==> config.mk <==
export PLATFORM = ihp-sg13g2
export DESIGN_NAME = traffic_light_ctrl
export DESIGN_NICKNAME = d
export VERILOG_FILES = /design/src/rtl/traffic_light_ctrl.sv
export SDC_FILE = /design/constraint.sdc
export NUM_CORES = 1
export LEC_CHECK = 0
export BUFFER_PORTS_ARGS = -buffer_cell sg13g2_buf_2
export CAP_MARGIN = 5
export CORE_MARGIN = 24
export CORE_UTILIZATION = 40
export CTS_BUF_LIST = sg13g2_buf_2 sg13g2_buf_4 sg13g2_buf_8
export CTS_CLUSTER_SIZE = 8
export DETAILED_ROUTE_END_ITERATION = 8
export PLACE_DENSITY = 0.63
export SLEW_MARGIN = 20
export SYNTH_ARGS = -nofsm -noshare
export SYNTH_HDL_FRONTEND = slang
export SYNTH_SLANG_ARGS = --single-unit
==> constraint.sdc <==
create_clock -name clk -period 1.21 [get_ports clk]
set_input_delay 0.242 -clock clk [delete_from_list [all_inputs] [get_ports clk]]
set_output_delay 0.242 -clock clk [all_outputs]
set_load 0.1 [all_outputs]
==> src/rtl/traffic_light_ctrl.sv <==
// Two-road intersection controller with pedestrian walk phase and flashing-yellow override.
//
// Sequence: MAIN_G -> MAIN_Y -> RED_A -> SIDE_G -> SIDE_Y -> RED_B -> (PED_WALK ->) MAIN_G.
// A latched pedestrian request inserts PED_WALK after RED_B. flash_en forces FLASH from
// any state; leaving FLASH goes through RED_B for clearance.
//
// Ports:
//   clk        system clock, rising edge
//   reset_n    synchronous active-low reset
//   ped_req    pedestrian request (level or pulse)
//   flash_en   flashing-yellow override enable
//   main_light main-road head {R,Y,G}
//   side_light side-road head {R,Y,G}
//   walk       pedestrian walk lamp
//   state_o    current state encoding (debug)
module traffic_light_ctrl #(
  parameter int unsigned CNT_W    = 8,
  parameter int unsigned GREEN_T  = 20,
  parameter int unsigned YELLOW_T = 4,
  parameter int unsigned ALLRED_T = 2,
  parameter int unsigned PED_T    = 10,
  parameter int unsigned FLASH_T  = 8
) (
  input  logic       clk,
  input  logic       reset_n,
  input  logic       ped_req,
  input  logic       flash_en,
  output logic [2:0] main_light,
  output logic [2:0] side_light,
  output logic       walk,
  output logic [2:0] state_o
);

  typedef enum logic [2:0] {
    StMainG   = 3'd0,
    StMainY   = 3'd1,
    StRedA    = 3'd2,
    StSideG   = 3'd3,
    StSideY   = 3'd4,
    StRedB    = 3'd5,
    StPedWalk = 3'd6,
    StFlash   = 3'd7
  } state_e;

  localparam logic [2:0] LightRed    = 3'b100;
  localparam logic [2:0] LightYellow = 3'b010;
  localparam logic [2:0] LightGreen  = 3'b001;
  localparam logic [2:0] LightDark   = 3'b000;

  // Counter reload values; a phase of duration D counts D-1 down to 0.
  localparam logic [CNT_W-1:0] GreenLd  = CNT_W'(GREEN_T - 1);
  localparam logic [CNT_W-1:0] YellowLd = CNT_W'(YELLOW_T - 1);
  localparam logic [CNT_W-1:0] AllredLd = CNT_W'(ALLRED_T - 1);
  localparam logic [CNT_W-1:0] PedLd    = CNT_W'(PED_T - 1);
  localparam logic [CNT_W-1:0] FlashLd  = CNT_W'(FLASH_T - 1);

  state_e           state_q, state_d;
  logic [CNT_W-1:0] cnt_q, cnt_d;
  logic             ped_pending_q, ped_pending_d;
  logic             blink_q, blink_d;

  function automatic logic [CNT_W-1:0] load_val(input state_e s);
    logic [CNT_W-1:0] v;
    unique case (s)
      StMainG, StSideG: v = GreenLd;
      StMainY, StSideY: v = YellowLd;
      StRedA, StRedB:   v = AllredLd;
      StPedWalk:        v = PedLd;
      StFlash:          v = FlashLd;
      default:          v = AllredLd;
    endcase
    return v;
  endfunction

  always_ff @(posedge clk) begin
    if (!reset_n) begin
      state_q       <= StRedB;
      cnt_q         <= AllredLd;
      ped_pending_q <= 1'b0;
      blink_q       <= 1'b0;
    end else begin
      state_q       <= state_d;
      cnt_q         <= cnt_d;
      ped_pending_q <= ped_pending_d;
      blink_q       <= blink_d;
    end
  end

  always_comb begin
    state_d       = state_q;
    cnt_d         = cnt_q - 1'b1;
    blink_d       = blink_q;
    ped_pending_d = ped_pending_q | ped_req;

    if (state_q == StFlash) begin
      if (!flash_en) begin
        state_d = StRedB;
        cnt_d   = AllredLd;
        blink_d = 1'b0;
      end else if (cnt_q == '0) begin
        cnt_d   = FlashLd;
        blink_d = ~blink_q;
      end
    end else if (flash_en) begin
      // Override beats the phase timer; any pending walk stays latched.
      state_d = StFlash;
      cnt_d   = FlashLd;
      blink_d = 1'b1;
    end else if (cnt_q == '0) begin
      unique case (state_q)
        StMainG:   state_d = StMainY;
        StMainY:   state_d = StRedA;
        StRedA:    state_d = StSideG;
        StSideG:   state_d = StSideY;
        StSideY:   state_d = StRedB;
        StRedB:    state_d = ped_pending_q ? StPedWalk : StMainG;
        StPedWalk: state_d = StMainG;
        default:   state_d = StRedB;
      endcase
      cnt_d = load_val(state_d);
      // A request coinciding with walk entry is treated as served.
      if (state_d == StPedWalk) begin
        ped_pending_d = 1'b0;
      end
    end
  end

  always_comb begin
    main_light = LightRed;
    side_light = LightRed;
    walk       = 1'b0;
    unique case (state_q)
      StMainG:   main_light = LightGreen;
      StMainY:   main_light = LightYellow;
      StSideG:   side_light = LightGreen;
      StSideY:   side_light = LightYellow;
      StPedWalk: walk       = 1'b1;
      StFlash: begin
        main_light = blink_q ? LightYellow : LightDark;
        side_light = blink_q ? LightYellow : LightDark;
      end
      default: ;
    endcase
  end

  assign state_o = state_q;

endmodule

======== Word level (Yosys, flattened, before mapping) ========
Memory sizes are Yosys's and may differ from the RTL's.
Cells that the tools add are included.
W data, S select, Z words.
word-level totals
  bits in registers ....................... 13
  ROM bits ................................ 32
  input port bits ......................... 4
  output and inout port bits .............. 10
  memories kept ........................... 1
operators by class
  add/subtract/negate cells ............... 1
  eq/ne operators ......................... 10
  multiplexer cells ....................... 26
  bitwise gates (word level) .............. 2
  reductions and logical operators ........ 6
memory list
  memory           words  width  read ports  clocked after memory_dff  write ports  RTL line  RTL
  (no name shown)  8      4      1           0                         0            64        unique case (s)
operators with widths
  kind                   number
  $mux W8                5
  $mux W3                8
  $pmux W3 S3            2
  $pmux W3 S6            1
  $eq A3 B3 Y1 const B   5
  $mux W1                9
  $logic_not A8 Y1       1
  $sub A8 B1 Y8 const B  1
  $eq A3 B2 Y1 const B   2
  $reduce_and A2 Y1      2
  $eq A3 B1 Y1 const B   1
  $logic_not A3 Y1       1
  $ne A3 B2 Y1 const B   1
  $reduce_bool A3 Y1     1
  $mux W2                1
  $ne A2 B2 Y1 const B   1
  $reduce_bool A2 Y1     1
  $not A1 Y1             1
  $or A1 B1 Y1           1

======== Longest topological paths before layout ========
Gate-level depths: netlist of the first run.
  depth after elaboration ................. 10
  mapped depth ............................ 5
  gate-level depth less buffers ........... 4

======== Worst setup path before layout of the first run ========
Ideal clock, no wire load.
  path kind ............................... register to output
  from .................................... register state_q[2] (netlist: state_o[2])
  to ...................................... output main_light[0]
  data arrival time ....................... 1592 ps
  path slack .............................. -624 ps
  stages on the path, launching flop included .. 3
  buffers on the path ..................... 1
  cell sequence ........................... dfrbpq_1 > buf_1 > nor3_1
between the ends
  cells in the longest elaborated chain, start to end .. 2
  elaborated cells between the ends (all ways) .. 4
  classes of those cells .................. eq/ne: 2; mux: 1; reduce/logical: 1
RTL lines
  what                                        RTL line  RTL
  start, declared                             57        state_e state_q, state_d;
  start signal, assigned                      77        state_q <= StRedB;
  start signal, assigned                      82        state_q <= state_d;
  $eq A3 B3 Y1, or another cell as far along  132       unique case (state_q)
  $pmux W3 S3 (*)                             132
  end, declared                               28        output logic [2:0] main_light,
Every way passes the cells marked *; elsewhere a longest branch is shown, timed or not.

======== Final worst setup path of the first run ========
  from .................................... register state_q[0] (netlist: state_o[0])
  to ...................................... output main_light[2]
The elaborated chain is that of the path after synthesis.

==> results of run 1 <==
per-stage QoR:
step           instance area, um2  instances  util (%)  hold slack [ps]
5_1_grt                      2040        142      57.7              248
2_1_floorplan                1720        120         -              287
6_report                     2040        142      57.7              256
3_3_place_gp                 1970        138      55.7              308
3_5_place_dp                 1970        138      55.7              315
4_1_cts                      2010        142      56.9              252
worst max-delay path: cells and delay by family, from the launching register on:
kind	cells	cell delay [ps]
buffers and inverters	3	280
DFF	1	250
and+or+nand+nor	1	110
AOI/OAI and AO/OA	1	70
cell families (layout without fill, tap and decap cells):
kind of cell | Yosys count | count (layout) | synth area share, %
simple gates | 48 | 48 | 27.8
compound gates | 28 | 28 | 17.8
flops | 13 | 13 | 40.7
buf+inv | 10 | 32 | 5.10
xor+xnor | 5 | 5 | 4.64
mux | 3 | 3 | 3.48
other cells | 1 | 13 | 0.464
sequential cells by signal (all words and copies together) (netlist names):
signal,count
blink_q,1
cnt_q,8
ped_pending_q,1
state_o,3
worst max-delay path by stage:
stage | to | cells after the start | slack, ps
after floorplan | side_light[1] | 4 | -30
after global routing | main_light[1] | 4 | 0.8
after detailed placement | blink_q | 4 | 140
after global placement | blink_q | 4 | 180
after CTS | main_light[2] | 5 | 6
final | main_light[2] | 5 | 70
layer usage:
metal | vias to the layer above | wire [um] | share of wire (%) | global-route usage [%]
Metal5 | - | 0 | 0 | 0
Metal2 | 336 | 1620 | 57 | 8.37
Metal3 | 10 | 1180 | 42 | 5.13
Metal4 | 0 | 37 | 1.3 | 0
Metal1 | 430 | - | - | -
final cells by class:
type                            count  area share [%]
Inverter                            6            1.69
Multi-Input combinational cell     84            43.0
Clock buffer                        3            1.33
Timing Repair Buffer               22            17.6
Tie cell                           13            4.62
Clock inverter                      1           0.267
Sequential cell                    13            31.5
placed cells by master, fill, tap and decap left out, types with 2 or more instances in the layout:
cell	netlist	layout
inv_1	6	6
nand3_1	4	4
a21oi_1	9	7
xor2_1	2	2
dfrbpq_1	13	10
nor2b_1	6	4
nor2_1	9	7
buf_1	2	6
nand2_1	11	11
a21o_1	2	2
nor3_1	4	3
a21oi_2	2	4
nand2b_1	4	4
o21ai_1	13	13
xnor2_1	3	3
nor2_2	0	2
mux2_1	3	3
buf_16	0	4
nor4_2	2	2
buf_2	1	12
buf_4	0	2
and2_2	1	3
nor2b_2	0	2
dfrbpq_2	0	3
tiehi	1	13
report_power, final:
group	switching, mW	internal, mW	total, mW
combinational	0.229	0.171	0.400
clock	0.0891	0.0525	0.142
sequential	0.0298	0.609	0.638
timing repair:
| action | CTS | global route |
|---|---|---|
| setup endpoints to repair | 2 | 5 |
| pin swaps | 0 | 1 |
| resized for setup | 2 | 7 |
| hold buffers | 0 | 0 |
==> results.toml, run 1 <==
[flow_run]
drv_cap = 0

[hold_path]
hold_start = "reset_n"
hold_path_end = "cnt_q[0]"
worstHoldPathType = "in -> reg"
worstHoldPathCells = 2

[critical_path]
r2r_slack_ps = 120
reg2regPathDepth = 4
r2r-end = "blink_q"
slowest_delay_ps = 250
cp.required_ps = 970
path_cells = "buf_4 -> nand3_1 -> o21ai_1 -> inv_2 -> buf_16"
worst_setup_path_start_kind = "register"
cp-end-kind = "primary output"
cp-startpoint = "state_o[0]"
cp_data_arrival_time_ps = 900
slowest_stage = "dfrbpq_2"
cp_max_fo = 7
worstSetupPathType = "reg -> out"
reg2reg_from = "cnt_q[0]"

[routing]
final_antenna_net_count = 0
first_pass_iters = 4
vias = 776
routed_wl_um = 2840
wl_per_cell_um = 20.0
vias_per_cell = 5.46
drc = 0
drt_iter0_drc = 76

[clock_network]
clk_latency_ps = 170
cts_setup_buffers = 0
clock_path_buffers = 2
cts_sinks = 13
cts-root-buf = "buf_2"
cts_tree = "done"
cts_made_buffers = 3
clk_pin_slew_ps = 80
cts_max_level = 1

[grt]
grt_max_degree = 9
antenna_found_initial = 0
grt_first_pass_wirelength_um = 4560
overflow = 0
grt_pass1_vias = 775
grtUsageTotal_pct = 3.28

[sta]
drv_fanout = 0
finalHoldViolCount = 0
slew-limit-headroom_pct = 88.9
min_period_ps = 1140
min_period_over_period_pct = 94.0
fmax_mhz = 879
worst_slack_ps = 72.8
setup_viol = 0
worst_clock_skew_ps = 1.85
worstMarginPinSlew_ps = 278
finalMaxSlewViolations = 0
grt_setup_unrepaired = "false"
setup_tns_ps = 0

[place]
portBuffers = 13
routabilityCongestion = 0.470
dp_slack_ps = 141
hpwlAfterDp_um = 2320

[power_and_ir_drop]
ir_drop_uv = 4190
p_leak_nw = 108
finalPower_mw = 1.18
power_density_nw_per_um2 = 578

[logic_synthesis]
yosys-top-cells-count = "dfrbpq_1, o21ai_1, nand2_1"
synthesis.area_um2 = 1570
ys_seq_area_share_pct = 40.7
ys_types = 28
netlist_instances = 108
synthTopCellsByArea = "dfrbpq_1, o21ai_1, a21oi_1"
synth_top_area_share_pct = 40.7
yosysWarnings = 1
yosysTopAreaCell = "dfrbpq_1"
ys.flop_type = "dfrbpq_1"
ys_seq_elements = 13
syn_avg_cell_area_um2 = 14.5

[die]
die_h_um = 111
core_um2 = 3540
io_pins = 14
rows = 15
n_tap_cell = 0
start_util_pct = 44.3
dieArea_um2 = 12200
dieWidth_um = 111

[final_layout]
antenna_cells = 0
synthToLayoutAreaGrowth_pct = 30.4
finalNetCount = 147
seq_area_um2 = 642
drive_gt1_share_pct = 26.1
fillCellCount = 190
multi_input_area_um2 = 878

[run_status]
outcome = "complete, no violations"
Note: power is estimated with default switching activity, not from simulation.
==> run 2, diff against run 1 <==
--- a/config.mk
+++ b/config.mk
@@ -13,6 +13,7 @@
 export CTS_CLUSTER_SIZE = 8
 export DETAILED_ROUTE_END_ITERATION = 8
 export PLACE_DENSITY = 0.63
+export RECOVER_POWER = 50
 export SLEW_MARGIN = 20
 export SYNTH_ARGS = -nofsm -noshare
 export SYNTH_HDL_FRONTEND = slang
==> results.toml, run 2 (synthesis gave the netlist of run 1 again) <==
[clock_network]
clk_pin_slew_ps = 80
cts_sinks = 13
cts-root-buf = "buf_2"
clk_latency_ps = 170
cts_max_level = 1
cts_setup_buffers = 0
clock_path_buffers = 2
cts_made_buffers = 3
cts_tree = "done"

[grt]
antenna_found_initial = 0
overflow = 0
grt_first_pass_wirelength_um = 4560
grt_max_degree = 9
grtUsageTotal_pct = 3.28
grt_pass1_vias = 775

[sta]
setup_viol = 0
hold_slack_ps = 256
fmax_mhz = 879
worst_clock_skew_ps = 1.85
worst_slack_ps = 72.8
finalMaxSlewViolations = 0
setup_tns_ps = 0
grt_setup_unrepaired = "false"
drv_fanout = 0
min_period_over_period_pct = 94.0
slew-limit-headroom_pct = 83.3
finalHoldViolCount = 0
min_period_ps = 1140
worstMarginPinSlew_ps = 419

[place]
hpwlAfterDp_um = 2320
dp_slack_ps = 141
portBuffers = 13
routabilityCongestion = 0.470

[critical_path]
worst_setup_path_start_kind = "register"
slowest_delay_ps = 250
cp-end-kind = "primary output"
path_cells = "buf_4 -> nand3_1 -> o21ai_1 -> inv_2 -> buf_16"
worstSetupPathType = "reg -> out"
slowest_stage = "dfrbpq_2"
cp_data_arrival_time_ps = 900
cp_max_fo = 7
cp.required_ps = 970

[final_layout]
finalNetCount = 147
largest_reg_flops = 8
top_register = "cnt_q"
synthToLayoutAreaGrowth_pct = 30.1
final_cell_mix = "o21ai_1, tiehi, nand2_1, buf_2, dfrbpq_1"
antenna_cells = 0
drive_gt1_share_pct = 24.6

[routing]
drc = 0
wl_per_cell_um = 20.0
first_pass_iters = 4
routed_wl_um = 2840
vias_per_cell = 5.44
vias = 773
drt_iter0_drc = 76
final_antenna_net_count = 0

[power_and_ir_drop]
p_leak_nw = 108
ir_drop_uv = 4190
finalPower_mw = 1.18
power_density_nw_per_um2 = 578

[die]
core_um2 = 3540
io_pins = 14
rows = 15
dieArea_um2 = 12200
dieWidth_um = 111
die_h_um = 111
start_util_pct = 44.3
n_tap_cell = 0

[run_status]
outcome = "complete, no violations"

[hold_path]
worstHoldPathType = "in -> reg"

[flow_run]
drv_cap = 0
==> run 2: cell types whose count changed in the layout (fill, tap and decap cells not counted) <==
cell / change
and2_1: +1
and2_2: -1
buf_1: +1
buf_2: -1
==> run 2: power by group <==
part | internal [mW] | switching (mW)
registers | 0.609 | 0.0297
logic | 0.169 | 0.229
clock network | 0.0525 | 0.0891
==> run 2: per-layer routing <==
metal,vias to the layer above,share of wire [%],track usage [%],routed length [um]
Metal2,335,57,8.37,1620
Metal4,0,1.2,0,33
Metal5,-,0,0,0
Metal1,430,-,-,-
Metal3,8,42,5.13,1180
==> run 2: worst paths after layout <==
| path | start | to | slack, ps | cells after the start |
|---|---|---|---|---|
| max | state_o[0] | main_light[2] | 70 | 5 |
| min | reset_n | cnt_q[0] | 260 | 2 |
| max reg2reg | cnt_q[0] | blink_q | 100 | 4 |
| min reg2reg | cnt_q[7] | cnt_q[7] | 340 | 2 |
==> run 2: what timing repair did <==
| item | in CTS | in global routing |
|---|---|---|
| gates resized for setup | 2 | 7 |
| pin swaps | 0 | 1 |
| cloned | 0 | 0 |
| hold buffers | 0 | 0 |
| setup endpoints to repair | 2 | 5 |
==> run 2: cell type report <==
| cell class | count | area, um2 |
|---|---|---|
| Inverter | 6 | 34.5 |
| Timing Repair Buffer | 22 | 357 |
| Fill cell | 192 | 1500 |
| Tie cell | 13 | 94.3 |
| Clock inverter | 1 | 5.44 |
| Multi-Input combinational cell | 84 | 876 |
| Sequential cell | 13 | 642 |
| Clock buffer | 3 | 27.2 |
==> run 2: through the flow <==
step                std cells  util [%]  cell area (um2)
CTS                       142      56.9             2010
detailed placement        138      55.7             1970
global route              142      57.6             2040
finish                    142      57.6             2040
floorplan                 120         -             1720
global placement          138      55.7             1970
==> run 2: critical path: cells and delay by family, from the launching register on <==
family                 cells  cell delay [ps]
AOI/OAI and AO/OA          1               70
and+or+nand+nor            1              110
buffers and inverters      3              280
DFF                        1              250
==> run 3, diff against run 2 <==
--- a/config.mk
+++ b/config.mk
@@ -8,12 +8,13 @@
 export BUFFER_PORTS_ARGS = -buffer_cell sg13g2_buf_2
 export CAP_MARGIN = 5
 export CORE_MARGIN = 24
-export CORE_UTILIZATION = 40
+export CORE_UTILIZATION = 35
 export CTS_BUF_LIST = sg13g2_buf_2 sg13g2_buf_4 sg13g2_buf_8
 export CTS_CLUSTER_SIZE = 8
 export DETAILED_ROUTE_END_ITERATION = 8
-export PLACE_DENSITY = 0.63
+export PLACE_DENSITY = 0.56
 export RECOVER_POWER = 50
+export SETUP_SLACK_MARGIN = 0.4
 export SLEW_MARGIN = 20
 export SYNTH_ARGS = -nofsm -noshare
 export SYNTH_HDL_FRONTEND = slang
==> results.toml, run 3 (synthesis gave the netlist of run 1 again) <==
[grt]
grt_first_pass_wirelength_um = 5450
grt_pass1_vias = 869
overflow = 0
grt_max_degree = 9
antenna_found_initial = 0
grtUsageTotal_pct = 3.82

[critical_path]
cp_data_arrival_time_ps = 880
path_delay_family = "buffers and inverters"
critPathBufInv = 4
worst_setup_path_start_kind = "register"
cp.required_ps = 970
cp-end-kind = "primary output"
slowest_delay_ps = 220
slowest_stage = "dfrbpq_2"
cp_common_cell = "buf_8"
worstSetupPathType = "reg -> out"
path_cells = "buf_8 -> buf_8 -> buf_8 -> nor3_2 -> buf_8"
cp_max_fo = 5

[sta]
finalHoldViolCount = 0
worstMarginPinSlew_ps = 170
fmax_mhz = 890
finalMaxSlewViolations = 0
hold_slack_ps = 248
worst_clock_skew_ps = 0.242
grt_setup_unrepaired = "true"
min_period_over_period_pct = 92.9
slew-limit-headroom_pct = 93.2
setup_viol = 0
drv_fanout = 0
min_period_ps = 1120

[final_layout]
synthToLayoutAreaGrowth_pct = 64.7
finalNetCount = 183
largest_reg_flops = 8
fin_area_um2 = 2580
final_common_cell = "buf_1"
final_cell_mix = "buf_1, buf_8, o21ai_1, tiehi, buf_2"
final_util_pct = 60.1
drive_gt1_share_pct = 34.8
antenna_cells = 0
top_register = "cnt_q"

[clock_network]
cts-root-buf = "buf_2"
clock_path_buffers = 2
hold_buffers = 0
cts_made_buffers = 3
clk_latency_ps = 180
clk_pin_slew_ps = 80
cts_max_level = 1
cts_tree = "done"
cts_sinks = 13

[hold_path]
worstHoldPathType = "in -> reg"

[routing]
routed_wl_um = 3720
final_antenna_net_count = 0
vias_per_cell = 5.15
drc = 0
first_pass_iters = 4
wl_per_cell_um = 20.9
drt_iter0_drc = 69
vias = 917

[die]
rows = 17
core_um2 = 4290
start_util_pct = 36.5
die_h_um = 115
dieArea_um2 = 13200
dieWidth_um = 115
io_pins = 14
n_tap_cell = 0

[run_status]
outcome = "complete, no violations"

[flow_run]
drv_cap = 0

[power_and_ir_drop]
power_density_nw_per_um2 = 515
ir_drop_uv = 4550
p_leak_nw = 130

[place]
routabilityCongestion = 0.444
postPlaceCellArea_um2 = 1930
hpwlAfterDp_um = 2290
portBuffers = 13
==> run 3: cell types whose count changed in the layout (fill, tap and decap cells not counted), moves of 6 or more <==
| cell | before | now |
|---|---|---|
| buf_8 | 1 | 14 |
| dfrbpq_1 | 10 | 4 |
| dfrbpq_2 | 3 | 9 |
| buf_1 | 7 | 28 |
==> run 3: layout make-up <==
type	instances	area [um2]
clock buffers	3	27.2
clock inverters	1	5.44
fillers	228	1710
inverters	6	38.1
multi-input cells	84	894
flip-flops and latches	13	653
tie cells	13	94.3
repair buffers	58	865
==> run 3: what timing repair did <==
item	CTS	global route
setup buffers	29	9
pin swaps	13	7
setup endpoints to repair	22	23
gates resized for setup	36	19
cloned	0	0
==> run 3: routing by layer <==
| metal | part of all wire [%] | global-route usage [%] | wire [um] | vias to the layer above |
|---|---|---|---|---|
| Metal1 | - | - | - | 506 |
| Metal3 | 39 | 5.85 | 1450 | 20 |
| Metal2 | 58 | 9.93 | 2160 | 391 |
| Metal4 | 3.0 | 0 | 110 | 0 |
| Metal5 | 0 | 0 | 0 | - |
==> run 3: where the power goes <==
group	total (mW)	switching, mW	internal (mW)
clock	0.148	0.0955	0.0526
combinational	0.545	0.278	0.267
sequential	0.635	0.0224	0.613
==> run 3: metrics by stage <==
step | setup TNS [ps] | setup slack, ps | total power [mW] | cells
floorplan | -40.5 | -25.7 | 0.929 | 120
global placement | 0 | 180 | 1.02 | 136
detailed placement | 0 | 163 | 1.02 | 136
CTS | 0 | 91.3 | 1.27 | 169
global route | 0 | 14.3 | 1.39 | 178
finish | 0 | 86.3 | 1.33 | 178
==> run 3: final timing paths <==
check | cells after the start | endpoint | start | slack, ps
worst max-delay path | 5 | main_light[0] | state_o[1] | 90
worst min-delay path | 2 | cnt_q[0] | reset_n | 250
worst max register to register | 7 | cnt_q[6] | state_o[1] | 100
worst min register to register | 1 | cnt_q[0] | cnt_q[0] | 320
==> run 3: worst reg2reg max path, stage by stage (launching register included) <==
cell	delay (ps)
dfrbpq_2	230
buf_1	100
buf_1	90
and3_2	160
xnor2_1	110
nand2_1	80
buf_1	120
a21oi_1	90
